$ cat src/rtl/game_pkg.sv
// game_pkg: shared types and constants for the game sequencer.
//   game_state_t : top-level sequencer states
//   BCD_W        : bits per BCD digit
//   BCD_DIGITS   : digits in the score counter
//   SCORE_MAX    : saturation value of the BCD score
package game_pkg;

   typedef enum logic [1:0] {
      S_IDLE = 2'd0,
      S_PLAY = 2'd1,
      S_OVER = 2'd2
   } game_state_t;

   localparam int          BCD_W      = 4;
   localparam int          BCD_DIGITS = 4;
   localparam logic [15:0] SCORE_MAX  = 16'h9999;

endpackage

$ cat src/rtl/game_ctrl_bcd_ctr.sv
// bcd_ctr: 4-digit saturating BCD incrementer.
//   clk   : system clock
//   reset : synchronous, active-high; clears the count
//   clr   : synchronous clear, wins over inc
//   inc   : add one (ignored once the count is 9999)
//   cnt   : registered BCD count
module bcd_ctr
   import game_pkg::*;
(
   input  logic        clk,
   input  logic        reset,
   input  logic        clr,
   input  logic        inc,
   output logic [15:0] cnt
);

   logic [15:0] cnt_q, cnt_d;

   // Next count: ripple a decimal carry from the least significant digit.
   always_comb begin
      logic             carry;
      logic [BCD_W-1:0] digit;
      cnt_d = cnt_q;
      carry = 1'b0;
      digit = '0;
      if (clr) begin
         cnt_d = 16'h0000;
      end else if (inc && (cnt_q != SCORE_MAX)) begin
         carry = 1'b1;
         for (int d = 0; d < BCD_DIGITS; d++) begin
            digit = cnt_q[d*BCD_W +: BCD_W];
            if (carry) begin
               if (digit == 4'd9) begin
                  cnt_d[d*BCD_W +: BCD_W] = 4'd0;
               end else begin
                  cnt_d[d*BCD_W +: BCD_W] = digit + 4'd1;
                  carry = 1'b0;
               end
            end else begin
               cnt_d[d*BCD_W +: BCD_W] = digit;
            end
         end
      end else begin
         cnt_d = cnt_q;
      end
   end

   // Count register.
   always_ff @(posedge clk) begin
      if (reset) begin
         cnt_q <= 16'h0000;
      end else begin
         cnt_q <= cnt_d;
      end
   end

   assign cnt = cnt_q;

endmodule

$ cat src/rtl/game_ctrl.sv
// game_ctrl: game sequencer for the enemy subsystem.
//   clk, reset   : system clock, synchronous active-high reset
//   start_btn    : debounced start button level
//   killed       : one-cycle kill pulse from the enemy array
//   enemy_alive  : per-slot alive flags
//   enemy_y      : per-slot y position
//   start        : one-cycle game start pulse
//   gameover     : one-cycle game over pulse
//   playing      : high while a game is running
//   lives        : remaining lives
//   level        : difficulty level, saturating at N_LEVEL-1
//   score        : 4-digit BCD kill count, saturating at 9999
module game_ctrl
   import game_pkg::*;
#(
   parameter int N_ENEMY         = 8,
   parameter int Y_LIMIT         = 440,
   parameter int START_LIVES     = 3,
   parameter int KILLS_PER_LEVEL = 10,
   parameter int N_LEVEL         = 8,
   parameter int HOLD_TICKS      = 99_999_999
) (
   input  logic                       clk,
   input  logic                       reset,
   input  logic                       start_btn,
   input  logic                       killed,
   input  logic [N_ENEMY-1:0]         enemy_alive,
   input  logic [8:0]                 enemy_y [N_ENEMY-1:0],
   output logic                       start,
   output logic                       gameover,
   output logic                       playing,
   output logic [2:0]                 lives,
   output logic [$clog2(N_LEVEL)-1:0] level,
   output logic [15:0]                score
);

   localparam int LW  = $clog2(N_LEVEL);
   localparam int KW  = (KILLS_PER_LEVEL > 1) ? $clog2(KILLS_PER_LEVEL) : 1;
   localparam int PCW = $clog2(N_ENEMY + 1);

   game_state_t          state_q, state_d;
   logic                 btn_q;
   logic                 start_q, start_d;
   logic                 over_q, over_d;
   logic                 play_q;
   logic [2:0]           lives_q, lives_d, lives_sub_s;
   logic [LW-1:0]        level_q, level_d;
   logic [KW-1:0]        kcnt_q, kcnt_d;
   logic [N_ENEMY-1:0]   br_q, br_d;
   logic [31:0]          hold_q, hold_d;
   logic [N_ENEMY-1:0]   br_s, nbr_s;
   logic [PCW-1:0]       pc_s [N_ENEMY+1];
   logic                 clr_s, inc_s;

   // Breach detection and running popcount of new breaches.
   assign pc_s[0] = '0;
   for (genvar i = 0; i < N_ENEMY; i++) begin : g_breach
      assign br_s[i]    = enemy_alive[i] & (enemy_y[i] >= 9'(Y_LIMIT));
      assign nbr_s[i]   = br_s[i] & ~br_q[i];
      assign pc_s[i+1]  = pc_s[i] + PCW'(nbr_s[i]);
   end

   // Lives after this cycle's new breaches, floored at zero.
   always_comb begin
      if (32'(lives_q) > 32'(pc_s[N_ENEMY])) begin
         lives_sub_s = lives_q - 3'(pc_s[N_ENEMY]);
      end else begin
         lives_sub_s = 3'd0;
      end
   end

   // Sequencer next-state and counter updates.
   always_comb begin
      state_d = state_q;
      start_d = 1'b0;
      over_d  = 1'b0;
      lives_d = lives_q;
      level_d = level_q;
      kcnt_d  = kcnt_q;
      br_d    = br_q & enemy_alive;
      hold_d  = hold_q;
      clr_s   = 1'b0;
      inc_s   = 1'b0;
      case (state_q)
         S_IDLE: begin
            if (start_btn & ~btn_q) begin
               state_d = S_PLAY;
               start_d = 1'b1;
               lives_d = 3'(START_LIVES);
               level_d = '0;
               kcnt_d  = '0;
               br_d    = '0;
               clr_s   = 1'b1;
            end else begin
               state_d = S_IDLE;
            end
         end
         S_PLAY: begin
            // An enemy stays flagged while alive so it costs one life per descent.
            br_d    = (br_q | br_s) & enemy_alive;
            lives_d = lives_sub_s;
            if (killed) begin
               inc_s = 1'b1;
               if (kcnt_q == KW'(KILLS_PER_LEVEL - 1)) begin
                  kcnt_d = '0;
                  if (level_q != LW'(N_LEVEL - 1)) begin
                     level_d = level_q + 1'b1;
                  end else begin
                     level_d = level_q;
                  end
               end else begin
                  kcnt_d = kcnt_q + 1'b1;
               end
            end else begin
               inc_s = 1'b0;
            end
            if (lives_sub_s == 3'd0) begin
               state_d = S_OVER;
               over_d  = 1'b1;
               hold_d  = 32'(HOLD_TICKS);
            end else begin
               state_d = S_PLAY;
            end
         end
         S_OVER: begin
            if (hold_q == 32'd0) begin
               state_d = S_IDLE;
            end else begin
               hold_d = hold_q - 32'd1;
            end
         end
         default: begin
            state_d = S_IDLE;
         end
      endcase
   end

   // State and output registers.
   always_ff @(posedge clk) begin
      if (reset) begin
         state_q <= S_IDLE;
         btn_q   <= 1'b0;
         start_q <= 1'b0;
         over_q  <= 1'b0;
         play_q  <= 1'b0;
         lives_q <= 3'd0;
         level_q <= '0;
         kcnt_q  <= '0;
         br_q    <= '0;
         hold_q  <= 32'd0;
      end else begin
         state_q <= state_d;
         btn_q   <= start_btn;
         start_q <= start_d;
         over_q  <= over_d;
         play_q  <= (state_d == S_PLAY);
         lives_q <= lives_d;
         level_q <= level_d;
         kcnt_q  <= kcnt_d;
         br_q    <= br_d;
         hold_q  <= hold_d;
      end
   end

   bcd_ctr u_score (
      .clk   (clk),
      .reset (reset),
      .clr   (clr_s),
      .inc   (inc_s),
      .cnt   (score)
   );

   assign start    = start_q;
   assign gameover = over_q;
   assign playing  = play_q;
   assign lives    = lives_q;
   assign level    = level_q;

endmodule

$ cat config.mk
export PLATFORM = ihp-sg13g2
export DESIGN_NAME = game_ctrl
export DESIGN_NICKNAME = d
export VERILOG_FILES = /design/src/rtl/game_pkg.sv /design/src/rtl/game_ctrl_bcd_ctr.sv /design/src/rtl/game_ctrl.sv
export SDC_FILE = /design/constraint.sdc
export NUM_CORES = 1
export LEC_CHECK = 0
export ABC_AREA = 1
export BUFFER_PORTS_ARGS = -buffer_cell sg13g2_buf_2
export CAP_MARGIN = 20
export CORE_MARGIN = 20
export CORE_UTILIZATION = 55
export DETAILED_ROUTE_END_ITERATION = 16
export PLACE_DENSITY = 0.82
export SLEW_MARGIN = 10
export SYNTH_ARGS = -nofsm -noshare
export SYNTH_HDL_FRONTEND = slang
export SYNTH_SLANG_ARGS = --single-unit
$ cat constraint.sdc
create_clock -name clk -period 3.5 [get_ports clk]
set_input_delay 0.525 -clock clk [delete_from_list [all_inputs] [get_ports clk]]
set_output_delay 0.525 -clock clk [all_outputs]
set_load 0.005 [all_outputs]
==> results.json, run 1 <==
{
  "skew_ns": 0.00537,
  "ys_ff_latch": 71,
  "drtAntennaViolNets": 0,
  "violations": "max-fanout violations",
  "wl_metal4_um": 438,
  "antenna_cells": 0,
  "status": "finished, violations left",
  "regArea_mm2": 0.00348,
  "final_nets": 857,
  "stdcell_area_mm2": 0.00951,
  "fp.dieW_um": 159,
  "syn2layout_area_growth_pct": 22.1,
  "finalSetupTns_ns": 0,
  "arrival_ns": 3.38,
  "finalMaxSlewViolations": 0,
  "wl_per_cell_um": 18.7,
  "leakage_nw": 293,
  "hold_buffers": 0,
  "port_buffers": 84,
  "drive_above_1_share_pct": 15.6,
  "yosysWarnings": 1,
  "worst_pin_slew_ns": 0.343,
  "grt_pass1_wl_um": 24000,
  "powerDensity_mw_per_mm2": 257,
  "dp.final_hpwl_um": 11700,
  "via_per_inst": 5.22,
  "layout_common_cells": "inv_1, nand2_1, buf_2",
  "rsz0062_at_grt": "false",
  "metal3WireLength_um": 5750,
  "ir_drop_mv": 2.65,
  "fill_cells": 675,
  "crit_required_ns": 3.72,
  "multi_input_area_mm2": 0.00363,
  "ys_seq_area_share_pct": 44.7,
  "die_h_um": 159,
  "taps": 0,
  "placementRows": 30,
  "post-route-period-util_pct": 90.1,
  "cts.sinks": 71,
  "gp_congestion": 0.552,
  "setup_violations": 0,
  "grt_pass1_vias": 4051,
  "maxUsedRoutingLayer": "Metal5",
  "syn_area_mm2": 0.00778,
  "drtPass1Iterations": 4,
  "cts_root_buf": "buf_4",
  "dpl_cell_area_mm2": 0.00905,
  "crit_fanout": 8,
  "synthCells": 594,
  "grt_start_max_net_pins": 17,
  "drt_drc_violations_left": 0,
  "start_kind": "flop",
  "design.die.area_mm2": 0.0253,
  "wirelength_metal2_um": 8350,
  "hold_path_class": "flop to flop",
  "critPathKind": "flop to flop",
  "initialDrtViolationCount": 226,
  "cts_tree": "built",
  "synthDistinctLibCells": 29,
  "hold_violations": 0,
  "postSynthAreaPerCell_um2": 13.1,
  "cts_max_path_buffers": 2,
  "grt.total_usage_pct": 8.07,
  "grt_overflow": 0,
  "worstSkewPairLatency_ns": 0.33,
  "drt_wl_total_um": 14600,
  "antenna_found_initial": 0,
  "relSlewSlack_pct": 86.3,
  "layout_commonest_cell": "inv_1",
  "cts_buffers": 17,
  "clk_pin_slew_worst_paths_ns": 0.03,
  "core_mm2": 0.0134,
  "pin_count": 109,
  "start_util_pct": 57.9,
  "vias": 4072,
  "cts_max_level": 4,
  "drv_fanout": 1,
  "timing.fmax_mhz": 317,
  "fin_crit_ns": 3.15,
  "cap_violations": 0,
  "endpoint_kind": "flop"
}
## metrics by stage
step           hold WS, ns  std cells  utilization, %  total power [mW]  setup WS [ns]
2_1_floorplan        0.275        664               -              1.74          0.883
3_3_place_gp         0.288        753            67.3              1.83          0.433
3_5_place_dp         0.290        753            67.3              1.86          0.312
4_1_cts              0.298        779            70.6              2.45          0.256
5_1_grt              0.321        780            70.7              2.57         0.0306
6_report             0.298        780            70.7              2.44          0.347
## synthesized netlist by cell type
| cell | number | share of area, % |
|---|---|---|
| tiehi | 1 | 0.093 |
| nand2b_1 | 13 | 1.5 |
| nor3_1 | 19 | 2.2 |
| inv_1 | 91 | 6.4 |
| a21oi_1 | 42 | 4.9 |
| inv_2 | 1 | 0.093 |
| nand2_2 | 6 | 0.84 |
| and3_1 | 8 | 1.3 |
| nand2b_2 | 1 | 0.19 |
| nand4_1 | 3 | 0.42 |
| xnor2_1 | 9 | 1.7 |
| buf_8 | 2 | 0.61 |
| inv_4 | 1 | 0.14 |
| nor2_1 | 77 | 7.2 |
| nand2_1 | 98 | 9.1 |
| and2_1 | 4 | 0.47 |
| a22oi_1 | 9 | 1.3 |
| nand3b_1 | 1 | 0.16 |
| buf_2 | 3 | 0.35 |
| o21ai_1 | 31 | 3.6 |
| nor2b_1 | 25 | 2.9 |
| nor4_1 | 3 | 0.42 |
| nor2_2 | 5 | 0.70 |
| a221oi_1 | 2 | 0.37 |
| dfrbpq_1 | 71 | 45 |
| xor2_1 | 5 | 0.93 |
| nand3_1 | 48 | 5.6 |
| buf_1 | 11 | 1.0 |
| nor3_2 | 4 | 0.84 |
## cell families after synthesis
| kind of cell | count (synthesis) | share of synthesized area (%) |
|---|---|---|
| xor+xnor | 14 | 2.61 |
| compound gates | 84 | 10.1 |
| other cells | 1 | 0.0932 |
| simple gates | 315 | 33.9 |
| buf+inv | 109 | 8.58 |
| flops | 71 | 44.7 |
## metal layers
layer / vias to the layer above / track usage, %
Metal2: 1740 / 21.9
Metal1: 2247 / -
Metal5: - / 0
Metal3: 83 / 11.6
Metal4: 2 / 0
## final timing paths
check,slack (ns),end,cells past startpoint,startpoint
max,0.35,hold_q[11]$_SDFFE_PP0P_,26,hold_q[0]$_SDFFE_PP0P_
min,0.30,u_score.cnt[12]$_SDFFE_PP0P_,2,u_score.cnt[12]$_SDFFE_PP0P_
max reg2reg,0.35,hold_q[11]$_SDFFE_PP0P_,26,hold_q[0]$_SDFFE_PP0P_
min reg2reg,0.30,u_score.cnt[12]$_SDFFE_PP0P_,2,u_score.cnt[12]$_SDFFE_PP0P_
## what timing repair did
action | 4_1_cts | 5_1_grt
gates resized for setup | 0 | 1
endpoints found under the setup margin | 0 | 8
setup buffers | 0 | 1
## power breakdown
group	switching [mW]	total [mW]	internal [mW]
sequential	0.0517	1.32	1.26
combinational	0.335	0.550	0.215
clock	0.226	0.578	0.352
total	0.613	2.44	1.83
## final cells by class
cell class | count | share of cell area [%]
sequential | 71 | 36.6
clock buffer | 17 | 4.12
timing repair buffer | 106 | 9.75
clock inverter | 9 | 0.515
multi-input combinational | 413 | 38.2
tie | 71 | 5.42
inverter | 93 | 5.40
## state kept, by name (all words and copies together), names as in the netlist
name	flops
state_q	1
hold_q	32
kcnt_q	4
playing	1
start	1
btn_q	1
gameover	1
u_score.cnt	16
lives	3
br_q	8
level	3
## critical path, cell delays in order (launching register included)
cell      delay [ns]
dfrbpq_1        0.20
nor2_2          0.10
nand2_2         0.09
nor3_2          0.14
nand2_2         0.11
nor3_2          0.15
nand3_1         0.14
nand2b_2        0.18
nor3_2          0.17
nand2_2         0.10
nor2_2          0.09
inv_2           0.05
nor2_2          0.10
nand4_1         0.11
buf_2           0.11
nor2_2          0.07
inv_1           0.05
nor3_2          0.13
nand2_2         0.09
nor2_2          0.10
nand2_2         0.09
o21ai_1         0.15
buf_1           0.17
buf_2           0.16
nand3_1         0.11
nand2_1         0.06
nor2b_1         0.04
(Power assumes the default switching activity.)
==> run 2, diff against run 1 <==
--- a/config.mk
+++ b/config.mk
@@ -11,7 +11,7 @@
 export CORE_MARGIN = 20
 export CORE_UTILIZATION = 55
 export DETAILED_ROUTE_END_ITERATION = 16
-export PLACE_DENSITY = 0.82
+export PLACE_DENSITY = 0.88
 export SLEW_MARGIN = 10
 export SYNTH_ARGS = -nofsm -noshare
 export SYNTH_HDL_FRONTEND = slang
==> results.json, run 2 (same netlist as run 1, synthesis figures left out) <==
{
  "min-delay-start": "kcnt_q[1]$_SDFFE_PP0P_",
  "grt.total_usage_pct": 8.32,
  "powerDensity_mw_per_mm2": 259,
  "arrival_ns": 3.49,
  "clk_pin_slew_worst_paths_ns": 0.03,
  "dp_cells": 754,
  "reg2reg_from": "hold_q[0]$_SDFFE_PP0P_",
  "start_util_pct": 57.9,
  "timing.fmax_mhz": 306,
  "wl_metal4_um": 572,
  "status": "finished, violations left",
  "cts_buffers": 17,
  "setup_ws_ns": 0.231,
  "metal3WireLength_um": 5740,
  "gp_congestion": 0.538,
  "taps": 0,
  "cap_violations": 0,
  "drt_drc_violations_left": 0,
  "cts_max_level": 4,
  "placementRows": 30,
  "initialDrtViolationCount": 269,
  "critPathKind": "flop to flop",
  "largest_reg_flops": 32,
  "top_register": "hold_q",
  "cp-startpoint": "hold_q[0]$_SDFFE_PP0P_",
  "port_buffers": 84,
  "pin_count": 109,
  "syn2layout_area_growth_pct": 22.6,
  "antenna_cells": 0,
  "vias": 4207,
  "cts.sinks": 71,
  "fp.dieW_um": 159,
  "grt_pass1_wl_um": 24700,
  "worstSkewPairLatency_ns": 0.34,
  "antenna_found_initial": 0,
  "grt_pass1_vias": 4094,
  "hold_path_class": "flop to flop",
  "ir_drop_mv": 2.81,
  "start_kind": "flop",
  "core_mm2": 0.0134,
  "final_nets": 862,
  "drtAntennaViolNets": 0,
  "total_power_mw": 2.47,
  "skew_ns": 0.00784,
  "via_per_inst": 5.36,
  "cts_tree": "built",
  "crit_required_ns": 3.72,
  "cts_max_path_buffers": 2,
  "worst_pin_slew_ns": 0.374,
  "violations": "max-fanout violations",
  "crit_fanout": 8,
  "die_h_um": 159,
  "wl_per_cell_um": 19.5,
  "hold_violations": 0,
  "hold_buffers": 0,
  "fin_util_pct": 71.0,
  "design.die.area_mm2": 0.0253,
  "preCtsSetupSlack_ns": 0.229,
  "holdWs_ns": 0.302,
  "grt_overflow": 0,
  "dp.final_hpwl_um": 12300,
  "fin_crit_ns": 3.27,
  "drv_fanout": 1,
  "wirelength_metal2_um": 9020,
  "post-route-period-util_pct": 93.4,
  "drtPass1Iterations": 4,
  "layout_commonest_cell": "inv_1",
  "cts_root_buf": "buf_4",
  "drive_above_1_share_pct": 15.4,
  "leakage_nw": 298,
  "finalNonFillerCells": 785,
  "grt_start_max_net_pins": 17,
  "drt_wl_total_um": 15300,
  "finalMaxSlewViolations": 0,
  "setup_violations": 0,
  "layout_common_cells": "inv_1, nand2_1, buf_2",
  "relSlewSlack_pct": 85.1,
  "endpoint_kind": "flop"
}
run 2: changes by cell type in the layout (fill, tap and decap cells not counted):
cell,before,now
buf_1,19,25
buf_2,87,86
run 2: cell type report:
class	count	area, µm²
inverters	93	513
repair buffers	111	962
clock buffers	17	392
clock inverters	9	49.0
multi-input cells	413	3630
fillers	641	3900
tie cells	71	515
flip-flops and latches	71	3480
run 2: path summary, 6_finish.rpt:
check	to	slack [ns]	depth (start not counted)
worst max-delay path	hold_q[12]$_SDFFE_PP0P_	0.23	26
worst min-delay path	kcnt_q[1]$_SDFFE_PP0P_	0.30	2
worst max register to register	hold_q[12]$_SDFFE_PP0P_	0.23	26
worst min register to register	kcnt_q[1]$_SDFFE_PP0P_	0.30	2
run 2: routing by layer:
layer / vias to the layer above / track usage [%] / share of wire, %
Metal1: 2248 / - / -
Metal2: 1853 / 23.6 / 59
Metal3: 106 / 11.3 / 37
Metal4: 0 / 0 / 3.7
Metal5: - / 0 / 0
run 2: metrics by stage:
stage,instance area (µm²),setup TNS (ns)
6_report,9540,0
5_1_grt,9540,-0.157
4_1_cts,9500,0
3_5_place_dp,9060,0
3_3_place_gp,9060,0
2_1_floorplan,8290,0
run 2: where the power goes:
group / internal (mW) / switching, mW
sequential: 1.26 / 0.0514
clock: 0.352 / 0.228
combinational: 0.224 / 0.350
run 2: critical path, stage by stage (launching register included):
cell and delay, ns:
dfrbpq_1 0.21, nor2_2 0.11, nand2_2 0.11, nor3_2 0.13, nand2_2 0.11, nor3_2 0.17, nand3_1 0.17, nand2b_2 0.17
nor3_2 0.18, nand2_2 0.11, nor2_2 0.08, inv_2 0.05, nor2_2 0.10, nand4_1 0.13, buf_2 0.13, nor2_2 0.07
inv_1 0.05, nor3_2 0.13, nand2_2 0.09, nor2_2 0.10, nand2_2 0.08, o21ai_1 0.15, buf_1 0.18, buf_2 0.17
nand3_1 0.10, nand2_1 0.06, nor2b_1 0.04
run 2: what timing repair did:
action	CTS	global route
endpoints found under the setup margin	0	27
endpoints found under the hold margin	0	0
gates resized for setup	0	1
setup buffers	0	5
